The PDK used here is IHP SG13G2 with a modified .lib file: the timing, capacitance and power values were changed, while the .lef, .gds and wire RC files are unchanged. All results below are for the modified .lib, and differ from what the original PDK gives.

File: config.mk
export PLATFORM = ihp-sg13g2
export DESIGN_NAME = ob_feed_arbiter_flat
export DESIGN_NICKNAME = d
export VERILOG_FILES = /design/src/rtl/ob_feed_arbiter_if.sv /design/src/rtl/ob_feed_arbiter.sv /design/src/flat_wrapper.sv
export SDC_FILE = /design/constraint.sdc
export NUM_CORES = 1
export LEC_CHECK = 0
export ABC_CLOCK_PERIOD_IN_PS = 3500
export BUFFER_PORTS_ARGS = -buffer_cell sg13g2_buf_2
export CAP_MARGIN = 40
export CORE_MARGIN = 25
export CORE_UTILIZATION = 30
export DETAILED_ROUTE_END_ITERATION = 8
export LIB_FILES = /design/modified/sg13g2_stdcell_typ_1p20V_25C.lib
export SYNTH_ARGS = -nofsm -noshare
export SYNTH_HDL_FRONTEND = slang
export SYNTH_SLANG_ARGS = --single-unit
File: constraint.sdc
create_clock -name clk -period 3.5 [get_ports clk]
set_input_delay 0.875 -clock clk [delete_from_list [all_inputs] [get_ports clk]]
set_output_delay 0.875 -clock clk [all_outputs]
set_load 0.05 [all_outputs]
File: src/rtl/ob_feed_arbiter_if.sv
// Order-book feed arbiter bus: FWFT FIFO read port, local command port and order-book issue port.
// Handshakes: cmd_valid/cmd_data held by the requester until cmd_ready (same cycle = accepted);
// feed_rd_en pops the FIFO head; ob_input_valid is a one-cycle strobe qualifying ob_input_data.
interface ob_feed_arbiter_if #(
  parameter int DATA_W = 32
);
  logic [DATA_W-1:0] feed_dout;
  logic              feed_empty;
  logic              feed_rd_en;
  logic              cmd_valid;
  logic [DATA_W-1:0] cmd_data;
  logic              cmd_ready;
  logic              ob_engine_busy;
  logic              ob_input_valid;
  logic [DATA_W-1:0] ob_input_data;
  logic              grant_cmd;

  modport master (
    input  feed_dout, feed_empty, cmd_valid, cmd_data, ob_engine_busy,
    output feed_rd_en, cmd_ready, ob_input_valid, ob_input_data, grant_cmd
  );

  modport slave (
    output feed_dout, feed_empty, cmd_valid, cmd_data, ob_engine_busy,
    input  feed_rd_en, cmd_ready, ob_input_valid, ob_input_data, grant_cmd
  );
endinterface

File: src/rtl/ob_feed_arbiter.sv
// Shares the order-book input between the market feed FIFO and a local command port,
// dropping null feed words, pacing issues against engine busy, with flush and saturating stats.
module ob_feed_arbiter #(
  parameter int DATA_W         = 32,
  parameter int MAX_FEED_BURST = 8,
  parameter int CNT_W          = 32
) (
  input  logic             clk,
  input  logic             rst_n,
  input  logic             enable,
  input  logic             flush,
  ob_feed_arbiter_if.master bus,
  output logic [CNT_W-1:0] stat_feed_words,
  output logic [CNT_W-1:0] stat_cmd_words,
  output logic [CNT_W-1:0] stat_null_words,
  output logic [CNT_W-1:0] stat_flushed,
  output logic [CNT_W-1:0] stat_stall_cycles,
  output logic [1:0]       dbg_state
);

  localparam int BW = $clog2(MAX_FEED_BURST + 1);
  localparam logic [BW-1:0] BURST_MAX = BW'(MAX_FEED_BURST);

  typedef enum logic [1:0] {
    S_OFF   = 2'd0,
    S_ARB   = 2'd1,
    S_GUARD = 2'd2,
    S_FLUSH = 2'd3
  } state_t;

  state_t            state, state_nxt;
  logic [BW-1:0]     burst_cnt;
  logic              feed_req, null_head, req_any, cmd_win;
  logic              issue_feed, issue_cmd, issue, null_pop, flush_pop, stall;
  logic              valid_q, grant_q;
  logic [DATA_W-1:0] data_q;

  assign feed_req  = !bus.feed_empty && (bus.feed_dout != '0);
  assign null_head = !bus.feed_empty && (bus.feed_dout == '0);
  assign req_any   = feed_req || bus.cmd_valid;
  // Feed wins unless the pending command has waited out a full feed burst.
  assign cmd_win   = bus.cmd_valid && (!feed_req || (burst_cnt == BURST_MAX));

  always_comb begin
    state_nxt  = state;
    issue_feed = 1'b0;
    issue_cmd  = 1'b0;
    null_pop   = 1'b0;
    flush_pop  = 1'b0;
    stall      = 1'b0;
    case (state)
      S_OFF: begin
        if (flush)       state_nxt = S_FLUSH;
        else if (enable) state_nxt = S_ARB;
      end
      S_ARB: begin
        null_pop = null_head;
        if (bus.ob_engine_busy) begin
          stall = req_any;
        end else if (req_any) begin
          issue_cmd  = cmd_win;
          issue_feed = !cmd_win;
        end
        if (flush)                       state_nxt = S_FLUSH;
        else if (!enable)                state_nxt = S_OFF;
        else if (issue_cmd || issue_feed) state_nxt = S_GUARD;
      end
      S_GUARD: begin
        // One dead cycle lets a busy raised by the last issue be seen first.
        null_pop = null_head;
        if (flush)        state_nxt = S_FLUSH;
        else if (!enable) state_nxt = S_OFF;
        else              state_nxt = S_ARB;
      end
      S_FLUSH: begin
        flush_pop = !bus.feed_empty;
        if (!flush) state_nxt = S_OFF;
      end
      default: state_nxt = S_OFF;
    endcase
  end

  assign issue              = issue_feed || issue_cmd;
  assign bus.feed_rd_en     = issue_feed || null_pop || flush_pop;
  assign bus.cmd_ready      = issue_cmd;
  assign bus.ob_input_valid = valid_q;
  assign bus.ob_input_data  = data_q;
  assign bus.grant_cmd      = grant_q;
  assign dbg_state          = state;

  function automatic logic [CNT_W-1:0] sat_inc(input logic [CNT_W-1:0] v, input logic en);
    return (en && (v != '1)) ? v + CNT_W'(1) : v;
  endfunction

  always_ff @(posedge clk or negedge rst_n) begin
    if (!rst_n) begin
      state             <= S_OFF;
      burst_cnt         <= '0;
      valid_q           <= 1'b0;
      data_q            <= '0;
      grant_q           <= 1'b0;
      stat_feed_words   <= '0;
      stat_cmd_words    <= '0;
      stat_null_words   <= '0;
      stat_flushed      <= '0;
      stat_stall_cycles <= '0;
    end else begin
      state   <= state_nxt;
      valid_q <= issue;
      if (issue) begin
        data_q  <= issue_cmd ? bus.cmd_data : bus.feed_dout;
        grant_q <= issue_cmd;
      end
      // Only feed issues made while a command waits count toward the burst.
      if (!bus.cmd_valid || issue_cmd) burst_cnt <= '0;
      else if (issue_feed)             burst_cnt <= burst_cnt + BW'(1);
      stat_feed_words   <= sat_inc(stat_feed_words, issue_feed);
      stat_cmd_words    <= sat_inc(stat_cmd_words, issue_cmd);
      stat_null_words   <= sat_inc(stat_null_words, null_pop);
      stat_flushed      <= sat_inc(stat_flushed, flush_pop);
      stat_stall_cycles <= sat_inc(stat_stall_cycles, stall);
    end
  end

endmodule

File: src/flat_wrapper.sv
// flat-port wrapper written by rule: the top's interface ports become plain ports
module ob_feed_arbiter_flat 
#(
  parameter int DATA_W         = 32,
  parameter int MAX_FEED_BURST = 8,
  parameter int CNT_W          = 32
)
  (clk, rst_n, enable, flush, stat_feed_words, stat_cmd_words, stat_null_words, stat_flushed, stat_stall_cycles, dbg_state, bus_feed_dout, bus_feed_empty, bus_cmd_valid, bus_cmd_data, bus_ob_engine_busy, bus_feed_rd_en, bus_cmd_ready, bus_ob_input_valid, bus_ob_input_data, bus_grant_cmd);
  ob_feed_arbiter_if #(.DATA_W(DATA_W)) bus_i ();
  input  logic clk;
  input  logic rst_n;
  input  logic enable;
  input  logic flush;
  output logic [CNT_W-1:0] stat_feed_words;
  output logic [CNT_W-1:0] stat_cmd_words;
  output logic [CNT_W-1:0] stat_null_words;
  output logic [CNT_W-1:0] stat_flushed;
  output logic [CNT_W-1:0] stat_stall_cycles;
  output logic [1:0] dbg_state;
  input wire logic [$bits(bus_i.feed_dout)-1:0] bus_feed_dout;
  input wire logic [$bits(bus_i.feed_empty)-1:0] bus_feed_empty;
  input wire logic [$bits(bus_i.cmd_valid)-1:0] bus_cmd_valid;
  input wire logic [$bits(bus_i.cmd_data)-1:0] bus_cmd_data;
  input wire logic [$bits(bus_i.ob_engine_busy)-1:0] bus_ob_engine_busy;
  output wire logic [$bits(bus_i.feed_rd_en)-1:0] bus_feed_rd_en;
  output wire logic [$bits(bus_i.cmd_ready)-1:0] bus_cmd_ready;
  output wire logic [$bits(bus_i.ob_input_valid)-1:0] bus_ob_input_valid;
  output wire logic [$bits(bus_i.ob_input_data)-1:0] bus_ob_input_data;
  output wire logic [$bits(bus_i.grant_cmd)-1:0] bus_grant_cmd;
  assign bus_i.feed_dout = bus_feed_dout;
  assign bus_i.feed_empty = bus_feed_empty;
  assign bus_i.cmd_valid = bus_cmd_valid;
  assign bus_i.cmd_data = bus_cmd_data;
  assign bus_i.ob_engine_busy = bus_ob_engine_busy;
  assign bus_feed_rd_en = bus_i.feed_rd_en;
  assign bus_cmd_ready = bus_i.cmd_ready;
  assign bus_ob_input_valid = bus_i.ob_input_valid;
  assign bus_ob_input_data = bus_i.ob_input_data;
  assign bus_grant_cmd = bus_i.grant_cmd;
  ob_feed_arbiter #(.DATA_W(DATA_W), .MAX_FEED_BURST(MAX_FEED_BURST), .CNT_W(CNT_W)) u_core (.clk(clk), .rst_n(rst_n), .enable(enable), .flush(flush), .bus(bus_i), .stat_feed_words(stat_feed_words), .stat_cmd_words(stat_cmd_words), .stat_null_words(stat_null_words), .stat_flushed(stat_flushed), .stat_stall_cycles(stat_stall_cycles), .dbg_state(dbg_state));
endmodule
File: ihp-sg13g2_excerpts/config.mk
# From ihp-sg13g2/config.mk (excerpt)
# A value set with ?= is a default, which the design's own settings replace.
export DONT_USE_CELLS += \
sg13g2_lgcp_1 \
sg13g2_sighold \
sg13g2_slgcp_1 \
sg13g2_dfrbp_2
export MIN_ROUTING_LAYER    ?= Metal2
export MAX_ROUTING_LAYER    ?= Metal5
File: ihp-sg13g2_excerpts/tech.lef
# From ihp-sg13g2/lef/sg13g2_tech.lef (excerpt)
LAYER Metal1
  TYPE ROUTING ;
  DIRECTION HORIZONTAL ;
  PITCH 0.42 ;
  WIDTH 0.16 ;
END Metal1
LAYER Metal2
  TYPE ROUTING ;
  DIRECTION VERTICAL ;
  PITCH 0.48 ;
  WIDTH 0.20 ;
END Metal2
LAYER Metal3
  TYPE ROUTING ;
  DIRECTION HORIZONTAL ;
  PITCH 0.42 ;
  WIDTH 0.20 ;
END Metal3
LAYER Metal4
  TYPE ROUTING ;
  DIRECTION VERTICAL ;
  PITCH 0.48 ;
  WIDTH 0.20 ;
END Metal4
LAYER Metal5
  TYPE ROUTING ;
  DIRECTION HORIZONTAL ;
  PITCH 0.42 ;
  WIDTH 0.20 ;
END Metal5
# From ihp-sg13g2/lef/sg13g2_stdcell.lef (excerpt)
SITE CoreSite
  CLASS CORE ;
  SIZE 0.48 BY 3.78 ;
END CoreSite
File: ihp-sg13g2_excerpts/setRC.tcl
# From ihp-sg13g2/setRC.tcl (excerpt)
# kohm/um and pF/um, for estimates until the routed wires are extracted.
set_layer_rc -layer Metal2 -resistance 2.53519E-03 -capacitance 1.69121E-04
set_layer_rc -layer Metal3 -resistance 1.54329E-03 -capacitance 1.82832E-04
set_layer_rc -layer Metal4 -resistance 6.31424E-04 -capacitance 1.66454E-04
set_layer_rc -layer Metal5 -resistance 6.84051E-04 -capacitance 8.57431E-05
set_wire_rc -signal -resistance 2.07259E-03 -capacitance 1.73072E-04
set_wire_rc -clock -resistance 2.48603E-03 -capacitance 1.44812E-04
File: ihp-sg13g2_excerpts/modified/cells.lib
/* Modified .lib (not the original IHP SG13G2 values) */
/* An excerpt, not the whole library; the values are the modified ones that the flow read. It holds,
   for a selection of cell families, the type with the most total area after synthesis of run 1. It
   also covers part of the worst setup path after layout of run 1. Some of that path's arcs have
   their delay table, with only the index points near the path's slews and loads. Of an arc's
   conditions, only those that set its delay on the path are kept. Further tables are examples, with
   their first few index points only. Everything else is left out. */
/* /design/modified/sg13g2_stdcell_typ_1p20V_25C.lib (modified) */
library (sg13g2_stdcell_typ_1p20V_25C) {
  delay_model : table_lookup;
  capacitive_load_unit (1,pf);
  leakage_power_unit : "1pW";
  time_unit : "1ns";
  voltage_unit : "1V";
  nom_voltage : 1.2;
  power_lut_template (POWER_7x7ds1) {
    variable_1 : input_transition_time;
    variable_2 : total_output_net_capacitance;
  }
  lu_table_template (TIMING_DELAY_7x7ds1) {
    variable_1 : input_net_transition;
    variable_2 : total_output_net_capacitance;
  }
  power_lut_template (passive_POWER_7x1ds1) {
    variable_1 : input_transition_time;
  }
  cell (sg13g2_a21oi_1) {
    area : 9.072;
    cell_leakage_power : 278.179;
    pin (Y) {
      direction : "output";
      function : "!((A1*A2)+B1)";
    }
    pin (A1) {
      direction : "input";
      capacitance : 0.00394824;
      rise_capacitance : 0.00391156;
      fall_capacitance : 0.00398492;
    }
    pin (A2) {
      direction : "input";
      capacitance : 0.00399483;
      rise_capacitance : 0.00405552;
      fall_capacitance : 0.00393414;
    }
    pin (B1) {
      direction : "input";
      capacitance : 0.00377056;
      rise_capacitance : 0.00386293;
      fall_capacitance : 0.0036782;
    }
  }
  cell (sg13g2_a221oi_1) {
    area : 14.5152;
    pin (Y) {
      direction : "output";
      function : "!((A1*A2)+(B1*B2)+C1)";
      timing () {
        related_pin : "B2";
        timing_sense : negative_unate;
        timing_type : combinational;
        when : "(A1 * !A2 * B1 * !C1)";
        cell_fall (TIMING_DELAY_7x7ds1) {
          index_1 ("0.0966, 0.174, 0.3294");
          index_2 ("0.001, 0.0234");
          values ( \
            "0.0840071, 0.191226", \
            "0.105446, 0.225462", \
            "0.135843, 0.28217" \
          );
        }
      }
    }
    pin (A1) {
      direction : "input";
      capacitance : 0.00388618;
      rise_capacitance : 0.00385304;
      fall_capacitance : 0.00391932;
    }
    pin (A2) {
      direction : "input";
      capacitance : 0.00393324;
      rise_capacitance : 0.0039965;
      fall_capacitance : 0.00386999;
    }
    pin (B1) {
      direction : "input";
      capacitance : 0.00383113;
      rise_capacitance : 0.00382024;
      fall_capacitance : 0.00384203;
    }
    pin (B2) {
      direction : "input";
      capacitance : 0.00395697;
      rise_capacitance : 0.00404168;
      fall_capacitance : 0.00387228;
    }
    pin (C1) {
      direction : "input";
      capacitance : 0.00374123;
      rise_capacitance : 0.00384271;
      fall_capacitance : 0.00363974;
    }
  }
  cell (sg13g2_and4_1) {
    area : 14.5152;
    cell_leakage_power : 375.215;
    pin (X) {
      direction : "output";
      function : "(A*B*C*D)";
      timing () {
        related_pin : "C";
        timing_sense : positive_unate;
        timing_type : combinational;
        cell_rise (TIMING_DELAY_7x7ds1) {
          index_1 ("0.174, 0.3294");
          index_2 ("0.001, 0.0234");
          values ( \
            "0.280197, 0.408022", \
            "0.331492, 0.464085" \
          );
        }
      }
    }
    pin (A) {
      direction : "input";
      capacitance : 0.00244086;
      rise_capacitance : 0.00242709;
      fall_capacitance : 0.00245463;
    }
    pin (B) {
      direction : "input";
      capacitance : 0.00257066;
      rise_capacitance : 0.00260617;
      fall_capacitance : 0.00253515;
    }
    pin (C) {
      direction : "input";
      capacitance : 0.00256593;
      rise_capacitance : 0.00261102;
      fall_capacitance : 0.00252083;
    }
    pin (D) {
      direction : "input";
      capacitance : 0.00257412;
      rise_capacitance : 0.00262894;
      fall_capacitance : 0.0025193;
    }
  }
  cell (sg13g2_buf_1) {
    area : 7.2576;
    cell_leakage_power : 179.817;
    pin (X) {
      direction : "output";
      function : "A";
    }
    pin (A) {
      direction : "input";
      capacitance : 0.00276134;
      rise_capacitance : 0.00279713;
      fall_capacitance : 0.00272554;
    }
  }
  cell (sg13g2_buf_2) {
    area : 9.072;
    pin (X) {
      direction : "output";
      function : "A";
      timing () {
        related_pin : "A";
        timing_sense : positive_unate;
        timing_type : combinational;
        cell_fall (TIMING_DELAY_7x7ds1) {
          index_1 ("0.0186, 0.0966");
          index_2 ("0.001, 0.0468, 0.078");
          values ( \
            "0.0842458, 0.169144, 0.217634", \
            "0.134314, 0.221006, 0.269613" \
          );
        }
      }
    }
    pin (A) {
      direction : "input";
      capacitance : 0.0031955;
      rise_capacitance : 0.00324886;
      fall_capacitance : 0.00314213;
    }
  }
  cell (sg13g2_dfrbpq_1) {
    area : 48.9888;
    cell_leakage_power : 832.141;
    pin (Q) {
      direction : "output";
      function : "IQ";
      timing () {
        related_pin : "CLK";
        timing_sense : non_unate;
        timing_type : rising_edge;
        cell_rise (TIMING_DELAY_7x7ds1) {
          index_1 ("0.0186, 0.0966");
          index_2 ("0.001, 0.0234, 0.039");
          values ( \
            "0.184448, 0.261436, 0.312549", \
            "0.228782, 0.306448, 0.357698" \
          );
        }
      }
    }
    pin (CLK) {
      direction : "input";
      capacitance : 0.0026035;
      rise_capacitance : 0.00279119;
      fall_capacitance : 0.00238453;
      internal_power () {
        rise_power (passive_POWER_7x1ds1) {
          index_1 ("0.0186, 0.0966, 0.174");
          values ( \
            "0.0149132, 0.0143917, 0.0144273" \
          );
        }
      }
    }
    pin (D) {
      direction : "input";
      capacitance : 0.00133444;
      rise_capacitance : 0.00132496;
      fall_capacitance : 0.00134394;
    }
    pin (RESET_B) {
      direction : "input";
      capacitance : 0.00478146;
      rise_capacitance : 0.00479079;
      fall_capacitance : 0.00477368;
    }
    ff (IQ,IQN) {
      clear : "RESET_B'";
      clocked_on : "CLK";
      next_state : "D";
    }
  }
  cell (sg13g2_inv_1) {
    area : 5.4432;
    cell_leakage_power : 76.8639;
    pin (Y) {
      direction : "output";
      function : "!(A)";
      timing () {
        related_pin : "A";
        timing_sense : negative_unate;
        timing_type : combinational;
        cell_rise (TIMING_DELAY_7x7ds1) {
          index_1 ("0.0186, 0.0966, 0.174");
          index_2 ("0.001, 0.0234");
          values ( \
            "0.0255002, 0.105272", \
            "0.0493934, 0.15795", \
            "0.0613295, 0.199677" \
          );
        }
      }
    }
    pin (A) {
      direction : "input";
      capacitance : 0.00341227;
      rise_capacitance : 0.00347385;
      fall_capacitance : 0.00335069;
    }
  }
  cell (sg13g2_mux2_1) {
    area : 18.144;
    cell_leakage_power : 364.582;
    pin (X) {
      direction : "output";
      function : "(!S*A0)+(S*A1)";
      timing () {
        related_pin : "A0";
        timing_sense : positive_unate;
        timing_type : combinational;
        cell_rise (TIMING_DELAY_7x7ds1) {
          index_1 ("0.0186, 0.0966, 0.174");
          index_2 ("0.001, 0.0234, 0.039");
          values ( \
            "0.0964255, 0.182619, 0.236797", \
            "0.13977, 0.226369, 0.280665", \
            "0.169266, 0.256955, 0.311426" \
          );
        }
      }
    }
    pin (A0) {
      direction : "input";
      capacitance : 0.00369813;
      rise_capacitance : 0.0037546;
      fall_capacitance : 0.00364165;
    }
    pin (A1) {
      direction : "input";
      capacitance : 0.00383653;
      rise_capacitance : 0.00389278;
      fall_capacitance : 0.00378029;
    }
    pin (S) {
      direction : "input";
      capacitance : 0.00671691;
      rise_capacitance : 0.00677846;
      fall_capacitance : 0.00665536;
    }
  }
  cell (sg13g2_nand3_1) {
    area : 9.072;
    cell_leakage_power : 106.365;
    pin (Y) {
      direction : "output";
      function : "!(A*B*C)";
      timing () {
        related_pin : "A";
        timing_sense : negative_unate;
        timing_type : combinational;
        cell_rise (TIMING_DELAY_7x7ds1) {
          index_1 ("0.0186, 0.0966, 0.174");
          index_2 ("0.001, 0.0234, 0.039");
          values ( \
            "0.0245939, 0.0858117, 0.127321", \
            "0.0473224, 0.127073, 0.169917", \
            "0.0586008, 0.159862, 0.207643" \
          );
        }
      }
      internal_power () {
        related_pin : "C";
        rise_power (POWER_7x7ds1) {
          index_1 ("0.0186, 0.0966");
          index_2 ("0.001, 0.0234");
          values ( \
            "0.00302688, 0.00304222", \
            "0.00275363, 0.0029049" \
          );
        }
      }
    }
    pin (A) {
      direction : "input";
      capacitance : 0.00313895;
      rise_capacitance : 0.00317816;
      fall_capacitance : 0.00309974;
    }
    pin (B) {
      direction : "input";
      capacitance : 0.00328034;
      rise_capacitance : 0.00339525;
      fall_capacitance : 0.00316544;
    }
    pin (C) {
      direction : "input";
      capacitance : 0.0032473;
      rise_capacitance : 0.00337927;
      fall_capacitance : 0.00311532;
    }
  }
  cell (sg13g2_nor2_1) {
    area : 7.2576;
    cell_leakage_power : 122.727;
    pin (Y) {
      direction : "output";
      function : "!(A+B)";
    }
    pin (A) {
      direction : "input";
      capacitance : 0.00261498;
      rise_capacitance : 0.00259047;
      fall_capacitance : 0.00263949;
    }
    pin (B) {
      direction : "input";
      capacitance : 0.00251039;
      rise_capacitance : 0.00257378;
      fall_capacitance : 0.00244699;
    }
  }
  cell (sg13g2_nor4_1) {
    area : 10.8864;
    pin (Y) {
      direction : "output";
      function : "!(A+B+C+D)";
      timing () {
        related_pin : "A";
        timing_sense : negative_unate;
        timing_type : combinational;
        cell_rise (TIMING_DELAY_7x7ds1) {
          index_1 ("0.0186, 0.0966");
          index_2 ("0.001, 0.0234");
          values ( \
            "0.0950134, 0.313734", \
            "0.115752, 0.335112" \
          );
        }
      }
    }
    pin (A) {
      direction : "input";
      capacitance : 0.0025686;
      rise_capacitance : 0.00253906;
      fall_capacitance : 0.00259814;
    }
    pin (B) {
      direction : "input";
      capacitance : 0.00258258;
      rise_capacitance : 0.00257473;
      fall_capacitance : 0.00259042;
    }
    pin (C) {
      direction : "input";
      capacitance : 0.0025562;
      rise_capacitance : 0.00256811;
      fall_capacitance : 0.00254429;
    }
    pin (D) {
      direction : "input";
      capacitance : 0.00243603;
      rise_capacitance : 0.00251504;
      fall_capacitance : 0.00235703;
    }
  }
  cell (sg13g2_o21ai_1) {
    area : 9.072;
    cell_leakage_power : 276.075;
    pin (Y) {
      direction : "output";
      function : "!((A1+A2)*B1)";
      timing () {
        related_pin : "A1";
        timing_sense : negative_unate;
        timing_type : combinational;
        cell_rise (TIMING_DELAY_7x7ds1) {
          index_1 ("0.0186, 0.0966, 0.174");
          index_2 ("0.001, 0.0234, 0.039");
          values ( \
            "0.0648363, 0.216918, 0.321054", \
            "0.0924879, 0.248351, 0.352762", \
            "0.110467, 0.275252, 0.380045" \
          );
        }
      }
    }
    pin (A1) {
      direction : "input";
      capacitance : 0.00451788;
      rise_capacitance : 0.004642;
      fall_capacitance : 0.00439375;
    }
    pin (A2) {
      direction : "input";
      capacitance : 0.0044764;
      rise_capacitance : 0.0047269;
      fall_capacitance : 0.0042259;
    }
    pin (B1) {
      direction : "input";
      capacitance : 0.0043009;
      rise_capacitance : 0.00442149;
      fall_capacitance : 0.00418032;
    }
  }
  cell (sg13g2_or3_1) {
    area : 12.7008;
    cell_leakage_power : 174.35;
    pin (X) {
      direction : "output";
      function : "(A+B+C)";
      timing () {
        related_pin : "A";
        timing_sense : positive_unate;
        timing_type : combinational;
        cell_fall (TIMING_DELAY_7x7ds1) {
          index_1 ("0.0186, 0.0966, 0.174");
          index_2 ("0.001, 0.0234, 0.039");
          values ( \
            "0.182162, 0.284835, 0.336721", \
            "0.219163, 0.322049, 0.374424", \
            "0.244993, 0.349499, 0.401928" \
          );
        }
      }
    }
    pin (A) {
      direction : "input";
      capacitance : 0.00324279;
      rise_capacitance : 0.00325601;
      fall_capacitance : 0.00322958;
    }
    pin (B) {
      direction : "input";
      capacitance : 0.00315954;
      rise_capacitance : 0.00320547;
      fall_capacitance : 0.0031136;
    }
    pin (C) {
      direction : "input";
      capacitance : 0.00300385;
      rise_capacitance : 0.00312424;
      fall_capacitance : 0.00288347;
    }
  }
  cell (sg13g2_xnor2_1) {
    area : 14.5152;
    cell_leakage_power : 247.354;
    pin (Y) {
      direction : "output";
      function : "!(A^B)";
      timing () {
        related_pin : "A";
        timing_sense : non_unate;
        timing_type : combinational;
        cell_rise (TIMING_DELAY_7x7ds1) {
          index_1 ("0.0186, 0.0966, 0.174");
          index_2 ("0.001, 0.0234");
          values ( \
            "0.0620116, 0.212513", \
            "0.0934091, 0.249185", \
            "0.112914, 0.280858" \
          );
        }
      }
      internal_power () {
        related_pin : "B";
        rise_power (POWER_7x7ds1) {
          index_1 ("0.0186, 0.0966");
          index_2 ("0.001, 0.0234");
          values ( \
            "0.00556826, 0.00554512", \
            "0.00533223, 0.00544258" \
          );
        }
      }
    }
    pin (A) {
      direction : "input";
      capacitance : 0.00517205;
      rise_capacitance : 0.00520258;
      fall_capacitance : 0.00514151;
    }
    pin (B) {
      direction : "input";
      capacitance : 0.00468125;
      rise_capacitance : 0.00470084;
      fall_capacitance : 0.00466165;
    }
  }
}
Results with the modified .lib:
; Use of the excerpt's cells after synthesis of run 1
[synth_cell_usage]
columns = cell, count, area_um2
row1 = dfrbpq_1, 200, 9797.8
row2 = xnor2_1, 115, 1669.2
row3 = nand3_1, 72, 653.2
row4 = o21ai_1, 41, 372.0
row5 = a21oi_1, 40, 362.9
row6 = and4_1, 23, 333.8
row7 = inv_1, 60, 326.6
row8 = nor2_1, 36, 261.3
row9 = mux2_1, 12, 217.7
row10 = nor4_1, 20, 217.7
row11 = buf_1, 23, 166.9
row12 = buf_2, 13, 117.9
row13 = or3_1, 3, 38.1
row14 = a221oi_1, 2, 29.0
row15 = other types (15), 261, 2649.0
row16 = total, 921, 17213.2

; Worst setup path after layout of run 1, arc by arc
; Loads are pin plus wire capacitance. Wire resistance can move a delay away from a plain table lookup.
[layout_launch]
path_kind = input port to output port
port_arrival_ns = 0.8750
[layout_arcs]
columns = cell, pins, edges, input_wire_delay_ns, input_slew_ns, load_pF, arc_delay_ns
row1 = buf_2, A -> X, fall -> fall, 0.0001, 0.0002, 0.0070, 0.0835
row2 = nor4_1, A -> Y, fall -> rise, 0.0000, 0.0321, 0.0190, 0.2740
row3 = and4_1, C -> X, rise -> rise, 0.0006, 0.2969, 0.0184, 0.4230
row4 = a221oi_1, B2 -> Y, rise -> fall, 0.0002, 0.1528, 0.0146, 0.1701
row5 = or3_1, A -> X, fall -> fall, 0.0002, 0.1462, 0.0047, 0.2529
row6 = buf_2, A -> X, fall -> fall, 0.0000, 0.0548, 0.0731, 0.2307
[layout_capture]
arrival_ns = 2.3158
required_ns = 2.6250
slack_ns = 0.3092

Results with the modified .lib:
==> results.sh, run 1 <==
export IMPL_die_y_um=290
export IMPL_grt_pass1_vias=8018
export IMPL_post_place_ws_ns=0.276
export IMPL_finalCritPeriodShare_pct=91.2
export IMPL_cp_slowest_cell="and4_1"
export IMPL_track_usage_pct=6.45
export IMPL_power_frac_clock_pct=26.3
export IMPL_dp_cells=1224
export IMPL_die_w_um=290
export IMPL_areaGrowthSynthToFinish_pct=24.6
export IMPL_rows=62
export IMPL_setup_viol=0
export IMPL_cts_hold_buf=0
export IMPL_layout_cells_non_filler=1281
export IMPL_yosys_register_bits=200
export IMPL_wirelength_mm=41.6
export IMPL_cts_buffers=49
export IMPL_synth_top_area_share_pct=56.9
export IMPL_htreeDepth=5
export IMPL_hold_violations=0
export IMPL_final_setup_tns_ns=0
export IMPL_dieArea_um2=83800
export IMPL_worstSetupPathType="input port to output port"
export IMPL_powerDensity_nw_per_um2=328
export IMPL_slew_violations=0
export IMPL_clk_path_buf_depth=3
export IMPL_timing_slew_headroom_pct=70.5
export IMPL_status="finished with violations"
export IMPL_end_kind="output port"
export IMPL_wl_metal3_mm=18.6
export IMPL_setup_ws_ns=0.309
export IMPL_crit_top_cell="buf_2"
export IMPL_synthTopCellsByArea="dfrbpq_1, xnor2_1, nand3_1, nand4_1, nand2_1"
export IMPL_finish_utilization_pct=38.3
export IMPL_cp_slowest_stage_delay_ns=0.42
export IMPL_root_buffer="buf_8"
export IMPL_violations="fanout limit"
export IMPL_antenna_found_initial=0
export IMPL_post_cts_repair_setup_buffers=0
export IMPL_grt_ovfl_total=0
export IMPL_ys_flop_type="dfrbpq_1"
export IMPL_drv_cap=0
export IMPL_yosysWarnings=1
export IMPL_leakage_nw=4810
export IMPL_yosys_top_cells_count="dfrbpq_1, xnor2_1, nand3_1"
export IMPL_wl_metal4_um=582
export IMPL_max_freq_mhz=313
export IMPL_cp_max_fo=3
export IMPL_place_hpwl_mm=33.9
export IMPL_grt_max_degree=17
export IMPL_clkSinkCount=200
export IMPL_startpoint_type="input port"
export IMPL_path_clk_slew_ns=0.04
export IMPL_rsz0062_at_grt="no"
export IMPL_syn_nets=992
export IMPL_worstPathRequired_ns=2.62
export IMPL_tritoncts="done"
export IMPL_drc=0
export IMPL_nets=1346
export IMPL_hp_class="flip-flop to flip-flop"
export IMPL_io_buffers=268
export IMPL_syn_inst=921
export IMPL_initial_core_util_pct=30.7
export IMPL_drive_above_1_share_pct=25.4
export IMPL_yosysUniqueCellTypes=29
export IMPL_synth_seq_area_share_pct=56.9
export IMPL_p_int_w=0.00570
export IMPL_ios=269
export IMPL_first_pass_iters=7
export IMPL_cp_arrival_ns=2.32
export IMPL_clk_latency_ns=0.60
export IMPL_worst_slew_pin_slew_ns=0.741
export IMPL_via_count=7524
export IMPL_seq_power_share_pct=64.6
export IMPL_antenna_left=0
export IMPL_post_drt_via_cell_ratio=5.87
export IMPL_wl_metal2_mm=22.5
export IMPL_peakVddDrop_mv=4.70
export IMPL_crit_chain="buf_2, nor4_1, and4_1, a221oi_1, or3_1, buf_2"
export IMPL_synth_most_common_cell="dfrbpq_1"
export IMPL_n_antenna_cell=0
export IMPL_pwr_share_comb_pct=9.1
export IMPL_clock_skew_ns=0.0130
export IMPL_taps=0
export IMPL_drt_iter0_drc=379
export IMPL_synth_avg_cell_area_um2=18.7
export IMPL_fin_crit_ns=3.19
export IMPL_gp_congestion=0.580
export IMPL_drv_fanout=1
export IMPL_syn_cell_area_um2=17200
export IMPL_power_switching_share_pct=19.0
export IMPL_placeableCoreArea_um2=56000
export IMPL_routedWlPerCell_um=32.5
export IMPL_grt_pass1_wl_mm=61.4
export IMPL_yosysTopAreaCell="dfrbpq_1"
export IMPL_netSwitchingPower_w=0.00134
export IMPL_hold_ws_ns=0.345
export IMPL_cts_resized=0
[kinds of logic after synthesis]
kind of cell           share of synthesized area [%]
AO/OA/AOI/OAI                                   4.73
AND/OR/NAND/NOR                                 21.0
buffers and inverters                           3.97
XOR/XNOR                                        12.1
flip-flops                                      56.9
multiplexers                                    1.26
[critical path, delay by kind of cell]
kind | cells | cell delay (ns)
AOI/OAI and AO/OA | 1 | 0.17
buffers and inverters | 2 | 0.31
and+or+nand+nor | 3 | 0.94
[cells in the final DEF (no fill, tap or decap), drive strengths merged]
cell	instances
a21o	4
a21oi	40
a221oi	2
and2	25
and3	9
and4	23
buf	401
dfrbpq	200
inv	60
mux2	12
nand2	58
nand2b	38
nand3	72
nand3b	3
nand4	58
nor2	36
nor2b	4
nor3	21
nor4	22
o21ai	41
or2	4
or3	3
or4	2
xnor2	115
xor2	28
[power groups by stage]
| stage | Combinational [W] | Sequential [W] | Clock, W |
|---|---|---|---|
| after floorplan | 0.000115 | 0.00487 | 0 |
| after global placement | 0.000649 | 0.00459 | 0 |
| after detailed placement | 0.000651 | 0.00460 | 0 |
| after CTS | 0.000651 | 0.00454 | 0.00190 |
| after global routing | 0.000687 | 0.00456 | 0.00200 |
| final | 0.000642 | 0.00455 | 0.00185 |
[final cells by class]
type                       instances  area [um2]
timing repair buffer             344        3040
fill                            3488       34600
inverter                          60         327
sequential                       200        9800
multi-input combinational        620        6730
clock buffer                      57        1560
[metrics by stage]
stage | instance area, um2 | power (W)
3_5_place_dp | 19900 | 0.00525
5_1_grt | 21500 | 0.00724
6_report | 21500 | 0.00704
2_1_floorplan | 17200 | 0.00498
4_1_cts | 21500 | 0.00709
3_3_place_gp | 19900 | 0.00524
[sequential cells by signal, summed over array words and instances, names as in the netlist, 2 cells and up]
register and cells:
u_core.stat_cmd_words 32, u_core.burst_cnt 4, u_core.dbg_state 2, u_core.bus.ob_input_data 32, u_core.stat_feed_words 32, u_core.stat_flushed 32, u_core.stat_null_words 32, u_core.stat_stall_cycles 32
[worst paths after layout]
kind	from	endpoint	slack (ns)	depth (start not counted)
max in group asynchronous	rst_n	u_core.bus.ob_input_data[3]	1.91	4
hold reg to reg	u_core.stat_flushed[7]	u_core.stat_flushed[7]	0.34	1
setup / recovery	bus_feed_dout[11]	bus_feed_rd_en	0.31	6
hold / removal	u_core.stat_flushed[7]	u_core.stat_flushed[7]	0.34	1
setup reg to reg	u_core.stat_stall_cycles[1]	u_core.stat_stall_cycles[3]	1.31	7
min in group asynchronous	rst_n	u_core.stat_feed_words[17]	0.82	2
[metal layers]
layer | part of all wire (%) | GRT usage [%] | vias up
Metal1 | - | - | 4027
Metal2 | 54 | 15.7 | 3408
Metal3 | 45 | 10.5 | 89
Metal4 | 1.4 | 0.0909 | 0
Metal5 | 0 | 0 | -
(Power assumes the default switching activity.)
==> inputs of run 2 (changes only) <==
--- a/config.mk
+++ b/config.mk
@@ -6,11 +6,11 @@
 export NUM_CORES = 1
 export LEC_CHECK = 0
 export ABC_CLOCK_PERIOD_IN_PS = 3500
-export BUFFER_PORTS_ARGS = -buffer_cell sg13g2_buf_2
 export CAP_MARGIN = 40
-export CORE_MARGIN = 25
+export CORE_MARGIN = 24
 export CORE_UTILIZATION = 30
 export DETAILED_ROUTE_END_ITERATION = 8
+export DONT_BUFFER_PORTS = 1
 export LIB_FILES = /design/modified/sg13g2_stdcell_typ_1p20V_25C.lib
 export SYNTH_ARGS = -nofsm -noshare
 export SYNTH_HDL_FRONTEND = slang
Results with the modified .lib:
==> run 2 against run 1 <==
Net effect: fmax is 4.8% higher; largest power group unchanged; cell count shrank 24%; the run still ends with fanout limit unresolved; via count fell by 11%; die area down 1.4%; sequential power increased by 7.3%; sequential share of layout area rose by 6.7 points; wire length down 5.8%; sequential cell count unchanged.
==> results.sh, run 2 (synthesis gave the netlist of run 1 again) <==
export IMPL_rsz0062_at_grt="no"
export IMPL_post_place_ws_ns=0.423
export IMPL_fill_cells=3530
export IMPL_powerDensity_nw_per_um2=368
export IMPL_grt_ovfl_total=0
export IMPL_post_cts_repair_setup_buffers=0
export IMPL_placeableCoreArea_um2=56100
export IMPL_setup_viol=0
export IMPL_drt_iter0_drc=408
export IMPL_violations="fanout limit"
export IMPL_cp_arrival_ns=2.17
export IMPL_ios=269
export IMPL_crit_end="bus_feed_rd_en"
export IMPL_rows=62
export IMPL_worstPathRequired_ns=2.62
export IMPL_tritoncts="done"
export IMPL_slew_violations=0
export IMPL_peakVddDrop_mv=2.52
export IMPL_antenna_found_initial=0
export IMPL_cp_startpoint="bus_feed_dout[11]"
export IMPL_grt_pass1_vias=6688
export IMPL_leakage_nw=5180
export IMPL_htreeDepth=5
export IMPL_startpoint_type="input port"
export IMPL_clk_path_buf_depth=3
export IMPL_reg2reg_to="u_core.stat_feed_words[3]"
export IMPL_routedWlPerCell_um=40.3
export IMPL_setup_ws_ns=0.456
export IMPL_place_hpwl_mm=30.6
export IMPL_wirelength_mm=39.2
export IMPL_final_setup_tns_ns=0
export IMPL_areaGrowthSynthToFinish_pct=8.66
export IMPL_max_freq_mhz=328
export IMPL_grt_pass1_wl_mm=55.8
export IMPL_antenna_left=0
export IMPL_drive_above_1_share_pct=5.56
export IMPL_drv_fanout=1
export IMPL_cts_resized=0
export IMPL_gp_congestion=0.551
export IMPL_reg2reg_depth=9
export IMPL_layout_common_cells="dfrbpq_1, xnor2_1, nand3_1"
export IMPL_hold_path_depth=2
export IMPL_timing_slew_headroom_pct=71.4
export IMPL_worstSetupPathType="input port to output port"
export IMPL_first_pass_iters=4
export IMPL_root_buffer="buf_8"
export IMPL_clkSinkCount=200
export IMPL_r2r_start="u_core.dbg_state[0]"
export IMPL_hp_class="flip-flop to flip-flop"
export IMPL_die_w_um=288
export IMPL_drv_cap=0
export IMPL_via_count=6709
export IMPL_drc=0
export IMPL_final_common_cell="dfrbpq_1"
export IMPL_post_drt_via_cell_ratio=6.90
export IMPL_cts_buffers=49
export IMPL_initial_core_util_pct=30.7
export IMPL_finalCritPeriodShare_pct=87.0
export IMPL_nets=1037
export IMPL_dieArea_um2=82700
export IMPL_cp_max_fo=3
export IMPL_hold_violations=0
export IMPL_grt_max_degree=201
export IMPL_status="finished with violations"
export IMPL_worst_slew_pin_slew_ns=0.716
export IMPL_n_antenna_cell=0
export IMPL_end_kind="output port"
export IMPL_r2r_slack_ns=1.01
export IMPL_track_usage_pct=6.11
export IMPL_taps=0
export IMPL_path_clk_slew_ns=0.05
export IMPL_fin_crit_ns=3.04
export IMPL_cts_hold_buf=0
export IMPL_clk_latency_ns=0.59
export IMPL_io_buffers=0
export IMPL_clock_skew_ns=0.00901
export IMPL_die_y_um=288
-- run 2: worst min path at each step --
stage	from	endpoint	slack, ns
5_1_grt	flush	u_core.dbg_state[1]	0.33
4_1_cts	flush	u_core.dbg_state[1]	0.34
3_3_place_gp	u_core.burst_cnt[3]	u_core.burst_cnt[3]	0.35
2_1_floorplan	u_core.burst_cnt[3]	u_core.burst_cnt[3]	0.33
3_5_place_dp	u_core.burst_cnt[3]	u_core.burst_cnt[3]	0.35
6_report	u_core.burst_cnt[3]	u_core.burst_cnt[3]	0.36
-- run 2: worst max-delay path, cell delays in order --
cell	delay (ns)
nor4_1	0.29
and4_1	0.42
a221oi_1	0.13
or3_1	0.28
buf_8	0.16
-- run 2: where the power goes --
group          internal (W)  switching [W]  total, W
Combinational     0.0000684      0.0000693  0.000138
Clock               0.00110       0.000751   0.00186
Sequential          0.00443       0.000448   0.00488
Total               0.00560        0.00127   0.00688
-- run 2: area by class of cell --
type                            instances  area (um2)  share of cell area [%]
Clock buffer                           57        1560                    8.35
Timing Repair Buffer                   35         287                    1.53
Sequential cell                       200        9800                    52.4
Inverter                               60         327                    1.75
Multi-Input combinational cell        620        6730                    36.0
-- run 2: per-stage QoR --
stage	util [%]	std cells	power, W	area (um2)	hold WS, ns
global placement	30.5	915	0.00507	17100	0.348
finish	33.3	972	0.00688	18700	0.361
global route	33.3	972	0.00705	18700	0.328
floorplan	-	921	0.00498	17200	0.333
detailed placement	30.5	915	0.00508	17100	0.353
CTS	33.3	972	0.00692	18700	0.343
-- run 2: metal layers --
metal   routed length (um)  track usage (%)  part of all wire (%)
Metal5                   0                0                     0
Metal4                 627           0.0521                   1.6
Metal3               18300             10.2                    47
Metal2               20300             14.6                    52
